===== config.mk =====
export PLATFORM = asap7
export DESIGN_NAME = alu_share_arbiter
export DESIGN_NICKNAME = d
export VERILOG_FILES = /design/src/rtl/alu_pkg.sv /design/src/rtl/alu_share_arbiter_alu.sv /design/src/rtl/alu_share_arbiter.sv
export SDC_FILE = /design/constraint.sdc
export NUM_CORES = 1
export LEC_CHECK = 0
export ABC_CLOCK_PERIOD_IN_PS = 1496
export BUFFER_PORTS_ARGS = -buffer_cell BUFx3_ASAP7_75t_R
export CAP_MARGIN = 20
export CORE_MARGIN = 0.5
export CORE_UTILIZATION = 50
export CORNER = TC
export DETAILED_ROUTE_END_ITERATION = 8
export GPL_TIMING_DRIVEN = 0
export PLACE_DENSITY = 0.76
export SYNTH_ARGS = -nofsm -noshare
export SYNTH_HDL_FRONTEND = slang
export SYNTH_SLANG_ARGS = --single-unit

===== constraint.sdc =====
# times in ps, capacitances in fF
create_clock -name clk -period 1496 [get_ports clk]
set_input_delay 0 -clock clk [delete_from_list [all_inputs] [get_ports clk]]
set_output_delay 0 -clock clk [all_outputs]
set_load 1 [all_outputs]

===== src/rtl/alu_pkg.sv =====
// Shared definitions for the ALU share arbiter: ALU control codes,
// datapath widths and the arbiter FSM state encoding.
package alu_pkg;

    localparam int ALU_W       = 32;
    localparam int ALU_SHAMT_W = 6;

    localparam logic [3:0] ALU_ADD = 4'b0010;
    localparam logic [3:0] ALU_SUB = 4'b0110;
    localparam logic [3:0] ALU_AND = 4'b0000;
    localparam logic [3:0] ALU_OR  = 4'b0001;
    localparam logic [3:0] ALU_SLT = 4'b0111;
    localparam logic [3:0] ALU_SLL = 4'b1111;

    typedef enum logic [1:0] {
        ST_IDLE = 2'd0,
        ST_EXEC = 2'd1,
        ST_RESP = 2'd2
    } state_e;

endpackage


===== src/rtl/alu_share_arbiter_alu.sv =====
// ALU datapath: ADD/SUB/AND/OR/SLT/SLL, unlisted codes give zero.
// Ports: a_i, b_i operands; shamt_i shift amount; alu_con_i control;
//        s_o result; zero_o set when the result is zero.
module alu_share_arbiter_alu
    import alu_pkg::*;
(
    input  logic [ALU_W-1:0]       a_i,
    input  logic [ALU_W-1:0]       b_i,
    input  logic [ALU_SHAMT_W-1:0] shamt_i,
    input  logic [3:0]             alu_con_i,
    output logic [ALU_W-1:0]       s_o,
    output logic                   zero_o
);

    localparam logic [ALU_W-2:0] PAD = '0;

    always_comb begin
        s_o = '0;
        unique case (alu_con_i)
            ALU_ADD: s_o = a_i + b_i;
            ALU_SUB: s_o = a_i - b_i;
            // AND/OR act on operand truth values, not bitwise.
            ALU_AND: s_o = {PAD, (|a_i) && (|b_i)};
            ALU_OR:  s_o = {PAD, (|a_i) || (|b_i)};
            ALU_SLT: s_o = {PAD, a_i < b_i};
            ALU_SLL: s_o = b_i << shamt_i;
            default: s_o = '0;
        endcase
    end

    assign zero_o = (s_o == '0);

endmodule


===== src/rtl/alu_share_arbiter.sv =====
// Arbitrates two requesters onto one ALU; one operation in flight.
// Ports: clk, rst (async high); reqN_* request channels; rspN_* responses.
module alu_share_arbiter
    import alu_pkg::*;
#(
    parameter int FAIR    = 1,
    parameter int DATA_W  = 32,
    parameter int SHAMT_W = 6
) (
    input  logic               clk,
    input  logic               rst,
    input  logic               req0_valid,
    output logic               req0_ready,
    input  logic [DATA_W-1:0]  req0_a,
    input  logic [DATA_W-1:0]  req0_b,
    input  logic [SHAMT_W-1:0] req0_shamt,
    input  logic [3:0]         req0_alu_con,
    input  logic               req1_valid,
    output logic               req1_ready,
    input  logic [DATA_W-1:0]  req1_a,
    input  logic [DATA_W-1:0]  req1_b,
    input  logic [SHAMT_W-1:0] req1_shamt,
    input  logic [3:0]         req1_alu_con,
    output logic               rsp0_valid,
    input  logic               rsp0_ready,
    output logic [DATA_W-1:0]  rsp0_s,
    output logic               rsp0_zero,
    output logic               rsp1_valid,
    input  logic               rsp1_ready,
    output logic [DATA_W-1:0]  rsp1_s,
    output logic               rsp1_zero
);

    state_e             state_q, state_d;
    logic               last_grant_q;
    logic               gid_q;
    logic [DATA_W-1:0]  a_q, b_q;
    logic [SHAMT_W-1:0] shamt_q;
    logic [3:0]         con_q;
    logic               rsp0_valid_q, rsp1_valid_q;
    logic [DATA_W-1:0]  rsp0_s_q, rsp1_s_q;
    logic               rsp0_zero_q, rsp1_zero_q;

    logic               gnt;
    logic               accept, exec, done;
    logic [DATA_W-1:0]  alu_s;
    logic               alu_zero;

    // gnt: 1 selects port 1. On a tie, round-robin avoids last winner.
    always_comb begin
        gnt = req1_valid;
        if (req0_valid && req1_valid) begin
            gnt = (FAIR != 0) ? ~last_grant_q : 1'b0;
        end
    end

    always_ff @(posedge clk or posedge rst) begin
        if (rst) state_q <= ST_IDLE;
        else     state_q <= state_d;
    end

    always_comb begin
        state_d    = state_q;
        req0_ready = 1'b0;
        req1_ready = 1'b0;
        accept     = 1'b0;
        exec       = 1'b0;
        done       = 1'b0;
        unique case (state_q)
            ST_IDLE: begin
                if (req0_valid || req1_valid) begin
                    req0_ready = ~gnt;
                    req1_ready = gnt;
                    accept     = 1'b1;
                    state_d    = ST_EXEC;
                end
            end
            ST_EXEC: begin
                exec    = 1'b1;
                state_d = ST_RESP;
            end
            ST_RESP: begin
                if (gid_q ? rsp1_ready : rsp0_ready) begin
                    done    = 1'b1;
                    state_d = ST_IDLE;
                end
            end
            default: state_d = ST_IDLE;
        endcase
    end

    always_ff @(posedge clk or posedge rst) begin
        if (rst) begin
            last_grant_q <= 1'b1;
            gid_q        <= 1'b0;
            a_q          <= '0;
            b_q          <= '0;
            shamt_q      <= '0;
            con_q        <= '0;
            rsp0_valid_q <= 1'b0;
            rsp1_valid_q <= 1'b0;
            rsp0_s_q     <= '0;
            rsp1_s_q     <= '0;
            rsp0_zero_q  <= 1'b0;
            rsp1_zero_q  <= 1'b0;
        end else begin
            if (accept) begin
                gid_q   <= gnt;
                a_q     <= gnt ? req1_a       : req0_a;
                b_q     <= gnt ? req1_b       : req0_b;
                shamt_q <= gnt ? req1_shamt   : req0_shamt;
                con_q   <= gnt ? req1_alu_con : req0_alu_con;
            end
            if (exec) begin
                if (gid_q) begin
                    rsp1_s_q     <= alu_s;
                    rsp1_zero_q  <= alu_zero;
                    rsp1_valid_q <= 1'b1;
                end else begin
                    rsp0_s_q     <= alu_s;
                    rsp0_zero_q  <= alu_zero;
                    rsp0_valid_q <= 1'b1;
                end
            end
            if (done) begin
                rsp0_valid_q <= 1'b0;
                rsp1_valid_q <= 1'b0;
                last_grant_q <= gid_q;
            end
        end
    end

    alu_share_arbiter_alu u_alu (
        .a_i       (a_q),
        .b_i       (b_q),
        .shamt_i   (shamt_q),
        .alu_con_i (con_q),
        .s_o       (alu_s),
        .zero_o    (alu_zero)
    );

    assign rsp0_valid = rsp0_valid_q;
    assign rsp1_valid = rsp1_valid_q;
    assign rsp0_s     = rsp0_s_q;
    assign rsp1_s     = rsp1_s_q;
    assign rsp0_zero  = rsp0_zero_q;
    assign rsp1_zero  = rsp1_zero_q;

endmodule


; Yosys cells after proc, flatten, opt, wreduce, memory -nomap -nowiden
; Index checks and enable logic that the tools add are counted.
; Widths: inputs -> output; s select.
[totals]
out_inout_bits = 70
ff_bits = 146
word_cells = 71
inputBits = 154
[classes]
n_reduce_logical = 16
n_lt_le_gt_ge = 1
eq_ne = 10
bitwise = 3
n_addsub = 2
shift = 1
muxes = 25
[ops]
columns = op, count
row1 = $pmux 32 s6, 1
row2 = $mux 32, 2
row3 = $reduce_or 32->1, 2
row4 = $add 32x32->32, 1
row5 = $logic_not 32->1, 1
row6 = $lt 32x32->1, 1
row7 = $shl 32x6->32, 1
row8 = $sub 32x32->32, 1
row9 = $mux 1, 17
row10 = $reduce_and 2->1, 5
row11 = $eq 4x3->1 const B, 2
row12 = $mux 6, 1
row13 = $pmux 2 s3, 1
row14 = $eq 4x1->1 const B, 1
row15 = $eq 4x2->1 const B, 1
row16 = $eq 4x4->1 const B, 1
row17 = $logic_not 4->1, 1
row18 = $mux 2, 2
row19 = $mux 4, 1
row20 = $ne 2x2->1 const B, 2
row21 = $reduce_bool 2->1, 2
row22 = $not 1->1, 3
row23 = $eq 2x1->1 const B, 1
row24 = $eq 2x2->1 const B, 1
row25 = other kinds (4), 6

; Depth between registers and ports, before layout
; Gate-level depths: netlist of run 1.
[depth]
ltp_word = 5
depth_mapped = 14
ltp_nobuf = 13

; Cells and area by module
; Synthesis of run 1 repeated with hierarchy kept, for this count alone.
[unflattened]
hier_cells = 1731
area_unflattened_um2 = 215.376
[modules_own_cells]
columns = mod, cells_per_inst, instances, area_each_um2, seq_area_each_um2
row1 = alu_share_arbiter_alu, 1121, 1, 118.375, 0.000
row2 = alu_share_arbiter, 610, 1, 97.001, 55.346

; Least setup slack after synthesis of run 1
; No wires, ideal clock.
[synth_path]
path_kind = flip-flop to flip-flop
start = reg b_q[0]
end = reg rsp0_zero_q (netlist: rsp0_zero)
required_time_ps = 1474.7
path_stages_with_launch = 15
setup_ps = 21.3
setup_slack_ps = 992.6
n_path_buf = 1
synth_period_minus_slack_ps = 503.4
arrival_time_ps = 482.2
cell_sequence = DFFASRHQNx1 BUFx2 INVx1 AND2x2 FAx1 MAJx2 OA211x2 OA211x2 OR3x2 AO21x2 AO211x2 XNOR2x1 AOI221x1 AND5x1 AO32x2
[synth_between]
elab_chain_len = 4
elab_cells_between_ends = 9
classes_between = add/sub: 2 / order compare: 1 / shift: 1 / mux: 1 / reduce/logical: 4
[synth_rtl]
columns = element, line_no
row1 = "start, declared", alu_share_arbiter.sv:37  ; logic [DATA_W-1:0] a_q, b_q;
row2 = "start signal, assigned", alu_share_arbiter.sv:110  ; b_q <= gnt ? req1_b : req0_b;
row3 = "parallel branches: the longest is 2 deep, another holds $sub 32x32->32", n/a
row4 = $pmux 32 s6 *, alu_share_arbiter_alu.sv:19  ; unique case (alu_con_i)
row5 = $logic_not 32->1 *, alu_share_arbiter_alu.sv:31  ; assign zero_o = (s_o == '0);
row6 = "end signal, assigned", alu_share_arbiter.sv:121  ; rsp0_zero_q <= alu_zero;
row7 = "end, declared", alu_share_arbiter.sv:42  ; logic rsp0_zero_q, rsp1_zero_q;
; Every way passes the cells marked *.
; A chain may end at the register's enable or synchronous reset.

; Worst setup path after layout of run 1
; Same ends and word-level chain as after synthesis.

==> impl_metrics.yaml, run 1 <==
outcome:
  status: "finished, final reports clean"
synth:
  synthCells: 1574
  synth_top_area_share_pct: 27.58
  ys.flop_type: "DFFASRHQNx1"
  synth.avg_cell_area_sq_um: 0.1275
  synth_warnings: 1
  synthArstFlopShare_pct: 100.0
  yosys-top-cells-area: "DFFASRHQNx1 (28%), OA21x2 (7.3%), AO222x2 (7.0%)"
  ys_seq_area_share_pct: 27.58
  synth.distinct_cells: 45
  synth_area_leader_cell: "DFFASRHQNx1"
  ys_ff_latch: 146
  netlist_area_sq_um: 200.7
detailed_routing:
  first_pass_iters: 4
  via_per_inst: 7.925
  wl_mm: 7.015
  antenna_left: 0
  drt_iter0_markers: 622
  drt-wirelength-per-cell_microns: 2.641
  via_count: 21049
  drc_errors: 0
finish:
  num-nets-final: 2651
  layout_common_cells: "BUFx2 (641), BUFx3 (235), INVx1 (165)"
  diodes: 0
  final_common_cell: "BUFx2"
  final_layout_size_suffix_gt1_share_pct: 60.01
  syn_to_final_growth_pct: 37.48
placement:
  dp_hpwl_mm: 4.957
  port_buffers: 223
  gp_congestion: 0.6756
worst_setup_path:
  r2r_start: "b_q[0]"
  worstPathMaxFanout: 7
  crit_chain: "BUFx2 > INVx1 > AND2x2 > FAx1 > MAJx2 > OA21x2 > AO221x1 > AO21x1 > AO221x1 > XOR2x2 > AOI221x1 > AND4x1 > AND5x1 > AO32x2"
  reg2reg_depth: 14
  critPathBufInv: 2
  path_class: "reg -> reg"
  startpoint_type: "flip-flop"
  crit_top_cell: "AO221x1"
  max_stage_delay_ps: 56
  reg2reg_slack_ps: 920
  cp.arrival_ps: 646
  cp_slowest_cell: "DFFASRHQNx1"
  r2r-end: "rsp0_zero"
  crit_path_end_kind: "flip-flop"
  cpLargestDelayFamily: "compound AO/OA/AOI/OAI gates"
  crit_required_ps: 1566
global_route:
  overflow: 0
  grt_pass1_vias: 18209
  grt_use_m4_pct: 5.214
  grt_pass1_wl_mm: 9.896
  grt_max_degree: 58
  grt_use_m3_pct: 39.88
  m2_usage_pct: 38.33
  busiest_layer: "M3"
  grt.total_usage_pct: 18.32
sta:
  rsz0062_at_grt: "no"
  hold_viol: 0
  tightest_slew_ps: 156.8
  fmax_mhz: 1737
  setup_violations: 0
  finalSetupTns_ps: 0
  skew_ps: 7.027
  finalCritPeriodShare_pct: 38.48
  drv_slew: 0
  max_slew_margin_pct: 51.01
  finalCriticalPeriod_ps: 575.7
hold_path:
  hold_path_depth: 6
  min_to: "a_q[30]"
  min_from: "req1_a[30]"
  hold_path.class: "in -> reg"
cts:
  cts.path.max_buffers: 2
  cts_resized: 0
  cts.clk_slew.worst_paths_ps: 19
  tritoncts: "built"
  cts_buffers: 17
  clock-sinks: 146
  htreeDepth: 4
  clock_latency_ps: 92
  clock-root-buffer: "BUFx4"
die:
  die_y_microns: 21.03
  dieArea_sq_um: 442.4
  die_w_microns: 21.03
  ios: 224
  core_area_sq_um: 399.2
  core.rowCount: 74
  start_util_pct: 50.27
run:
  cap_violations: 0
worst min-delay path: cells and delay by family:
family          cells  cell delay [ps]
compound gates      1               25
buf+inv             5               85
per-stage QoR:
stage | area [sq um] | util, % | hold WS (ps) | instances | setup slack, ps
4_1_cts | 268.3 | 67.22 | -49.74 | 2552 | 930.5
5_1_grt | 275.9 | 69.12 | 0.2375 | 2656 | 912.8
2_1_floorplan | 207.0 | - | 13.22 | 1719 | 940.7
3_3_place_gp | 230.9 | 57.83 | 28.67 | 2090 | 789.4
6_report | 275.9 | 69.12 | 5.613 | 2656 | 920.3
3_5_place_dp | 231.8 | 58.06 | 22.27 | 2092 | 934.7
cells in the mapped netlist, types with 2 or more instances:
master / instances
NAND2x1: 138
NOR2x1: 26
AO211x2: 9
OA22x2: 3
OAI22x1: 5
FAx1: 2
AO32x2: 2
OA21x2: 144
AO222x2: 80
AOI211x1: 7
NOR3x1: 8
AND4x1: 30
BUFx6f: 2
XNOR2x2: 50
OAI21x1: 22
AO32x1: 21
AO221x1: 22
INVx1: 166
OA211x2: 81
XNOR2x1: 8
AND3x1: 46
AOI221x1: 8
AO22x1: 20
OR4x1: 10
AOI22x1: 4
OR2x2: 65
AND2x2: 86
DFFASRHQNx1: 146
OR5x1: 2
MAJx2: 37
AND5x1: 12
XOR2x2: 27
OR3x1: 44
BUFx2: 109
BUFx4f: 3
BUFx3: 12
AOI21x1: 16
AO21x1: 94
cell type report:
type,count,area (sq um)
timing repair buffer,757,59.17
inverter,166,7.305
clock inverter,12,1.371
buffer,126,9.637
multi-input combinational,1135,128.4
fill,1881,123.3
tap,148,4.316
tie,146,6.386
sequential,146,55.35
clock buffer,20,3.980
timing repair:
action	4_1_cts	5_1_grt
hold endpoints to repair	226	28
hold buffers	428	104
setup buffers	0	0
metal layers:
layer	vias to the layer above	wire length [microns]
M6	2	6
M3	2117	3646
M7	-	0
M4	319	991
M1	7400	-
M2	11201	2055
M5	10	314
flip-flops by register name, indices dropped and copies added, names as in the netlist, 2 cells and up:
signal / cells
a_q: 32
b_q: 32
rsp0_s: 32
rsp1_s: 32
shamt_q: 6
con_q: 4
state_q: 2
cell families (layout without fill, tap and decap cells):
| family | Yosys count | in the layout | share of synthesized area (%) |
|---|---|---|---|
| AND/OR/NAND/NOR | 470 | 470 | 21.34 |
| AO/OA/AOI/OAI | 541 | 541 | 33.16 |
| flip-flops | 146 | 146 | 27.58 |
| XOR/XNOR | 85 | 85 | 6.851 |
| adder cells (fa/ha/maj) | 39 | 39 | 2.623 |
| buffers and inverters | 292 | 1081 | 8.420 |
| other | 1 | 146 | 0.02179 |
worst max-delay path by stage:
stage,cells after the start,endpoint,slack (ps),start
floorplan,1,last_grant_q,941,rst
global placement,2,last_grant_q,789,rst
detailed placement,14,rsp0_zero,935,b_q[0]
CTS,14,rsp0_zero,930,b_q[0]
global route,14,rsp1_zero,913,b_q[0]
finish,14,rsp0_zero,920,b_q[0]
Power of run 1 is not shown: default switching activity piles up to over one toggle a cycle in this logic, so the estimate is an artifact.
==> run 2, diff against run 1 <==
- ABC_CLOCK_PERIOD_IN_PS: 1496 -> 530
- clock period: 1496 -> 530 ps (I/O delays scaled with it)
==> run 2 against run 1 <==
- sequential cell count stayed put
- clock skew grew 1.8 ps
- critical path type unchanged
- die area unchanged
- core utilization up 0.18 points
- routed wire length down 0.41%
- maximum frequency is 9.8% higher
==> impl_metrics.yaml, run 2 (same netlist as run 1, synthesis figures left out) <==
finish:
  nFillCells: 1918
  final_layout_size_suffix_gt1_share_pct: 60.25
  layout_common_cells: "BUFx2 (642), BUFx3 (245), INVx1 (163)"
  final_common_cell: "BUFx2"
  num-nets-final: 2661
  seqCellArea_sq_um: 55.35
  syn_to_final_growth_pct: 37.83
  multiInputGateArea_sq_um: 128.4
  diodes: 0
hold_path:
  hold_path.class: "in -> reg"
global_route:
  grt.total_usage_pct: 18.34
  grt_max_degree: 54
  overflow: 0
  grt_pass1_vias: 18249
  grt_pass1_wl_mm: 9.901
cts:
  cts.path.max_buffers: 2
  cts.clk_slew.worst_paths_ps: 17
  tritoncts: "built"
  clock_latency_ps: 93
  clock-sinks: 146
  clock-root-buffer: "BUFx4"
  cts_buffers: 17
  htreeDepth: 4
worst_setup_path:
  crit_required_ps: 602
  startpoint_type: "flip-flop"
  path_class: "reg -> reg"
  r2r_start: "b_q[0]"
  reg2reg_slack_ps: 5
  r2r-end: "rsp1_zero"
  worstPathMaxFanout: 7
  reg2reg_depth: 14
  cp.arrival_ps: 597
  endpoint: "rsp1_zero"
  crit_path_end_kind: "flip-flop"
  critPathLaunch: "b_q[0]"
die:
  dieArea_sq_um: 442.4
  die_w_microns: 21.03
  core.rowCount: 74
  core_area_sq_um: 399.2
  start_util_pct: 50.27
  ios: 224
  die_y_microns: 21.03
detailed_routing:
  wl_m2_mm: 2.065
  drc_errors: 0
  drt_iter0_markers: 528
  routed.top_layer: "M6"
  antenna_left: 0
  wl_m3_mm: 3.581
  m4_length_mm: 1.005
  wl_mm: 6.986
  via_count: 21125
  via_per_inst: 7.930
  first_pass_iters: 6
  drt-wirelength-per-cell_microns: 2.622
outcome:
  status: "finished, final reports clean"
sta:
  fmax_mhz: 1906
  setup_violations: 0
  hold_viol: 0
  finalCriticalPeriod_ps: 524.6
  max_slew_margin_pct: 48.11
  drv_slew: 0
  tightest_slew_ps: 166.1
  skew_ps: 8.806
  finalCritPeriodShare_pct: 98.97
  finalSetupTns_ps: 0
run:
  cap_violations: 0
placement:
  port_buffers: 223
  gp_congestion: 0.6689
  dp_hpwl_mm: 4.954
==> run 2: how the worst min path moves through the flow <==
stage                    start           end  slack [ps]  cells past startpoint
finish               req1_b[6]        b_q[6]           4                      6
global route         req1_b[6]        b_q[6]          -1                      6
CTS                  req0_b[7]        b_q[7]         -49                      3
detailed placement         rst     rsp0_s[4]          22                      2
global placement    req1_b[15]       b_q[15]          29                      2
floorplan           rsp0_ready  last_grant_q          13                      2
==> run 2: layout make-up <==
type	instances	share of cell area, %
flip-flops and latches	146	20.01
well taps	148	1.560
plain buffers	126	3.489
multi-input cells	1135	46.42
repair buffers	767	21.70
clock inverters	6	0.1792
clock buffers	24	1.676
tie cells	146	2.309
inverters	166	2.656
==> run 2: through the flow <==
stage / cells / utilization [%] / hold slack, ps / setup slack [ps] / cell area (sq um)
floorplan: 1719 / - / 13.22 / 26.58 / 207.1
global placement: 2090 / 57.83 / 28.62 / -26.15 / 230.9
detailed placement: 2092 / 58.06 / 21.92 / -29.17 / 231.8
CTS: 2554 / 67.26 / -49.05 / 0.9669 / 268.5
global route: 2664 / 69.30 / -1.113 / -0.2736 / 276.6
finish: 2664 / 69.30 / 4.097 / 5.443 / 276.6
==> run 2: per-layer routing <==
layer | vias to the layer above | GRT usage (%)
M7 | - | 0
M6 | 0 | 0
M5 | 2 | 5.757
M4 | 305 | 5.312
M3 | 2177 | 39.58
M2 | 11218 | 38.62
M1 | 7423 | -
==> run 2: repair_timing <==
action / CTS / global route
resized for setup: 5 / 0
hold buffers: 429 / 104
endpoints found under the setup margin: 2 / 2
pin swaps: 2 / 1
setup buffers: 3 / 6
endpoints found under the hold margin: 226 / 28
==> run 2: critical path: stages, from the launching register on <==
cell,delay [ps]
DFFASRHQNx1,56
BUFx3,31
INVx3,19
AND2x2,26
FAx1,25
MAJx2,37
OA21x2,29
AO221x1,38
AO21x2,34
AO221x1,40
XOR2x2,31
AOI221x1,23
AND4x1,34
AND5x1,46
AO32x2,31
Power of run 2 is left out for the same reason.
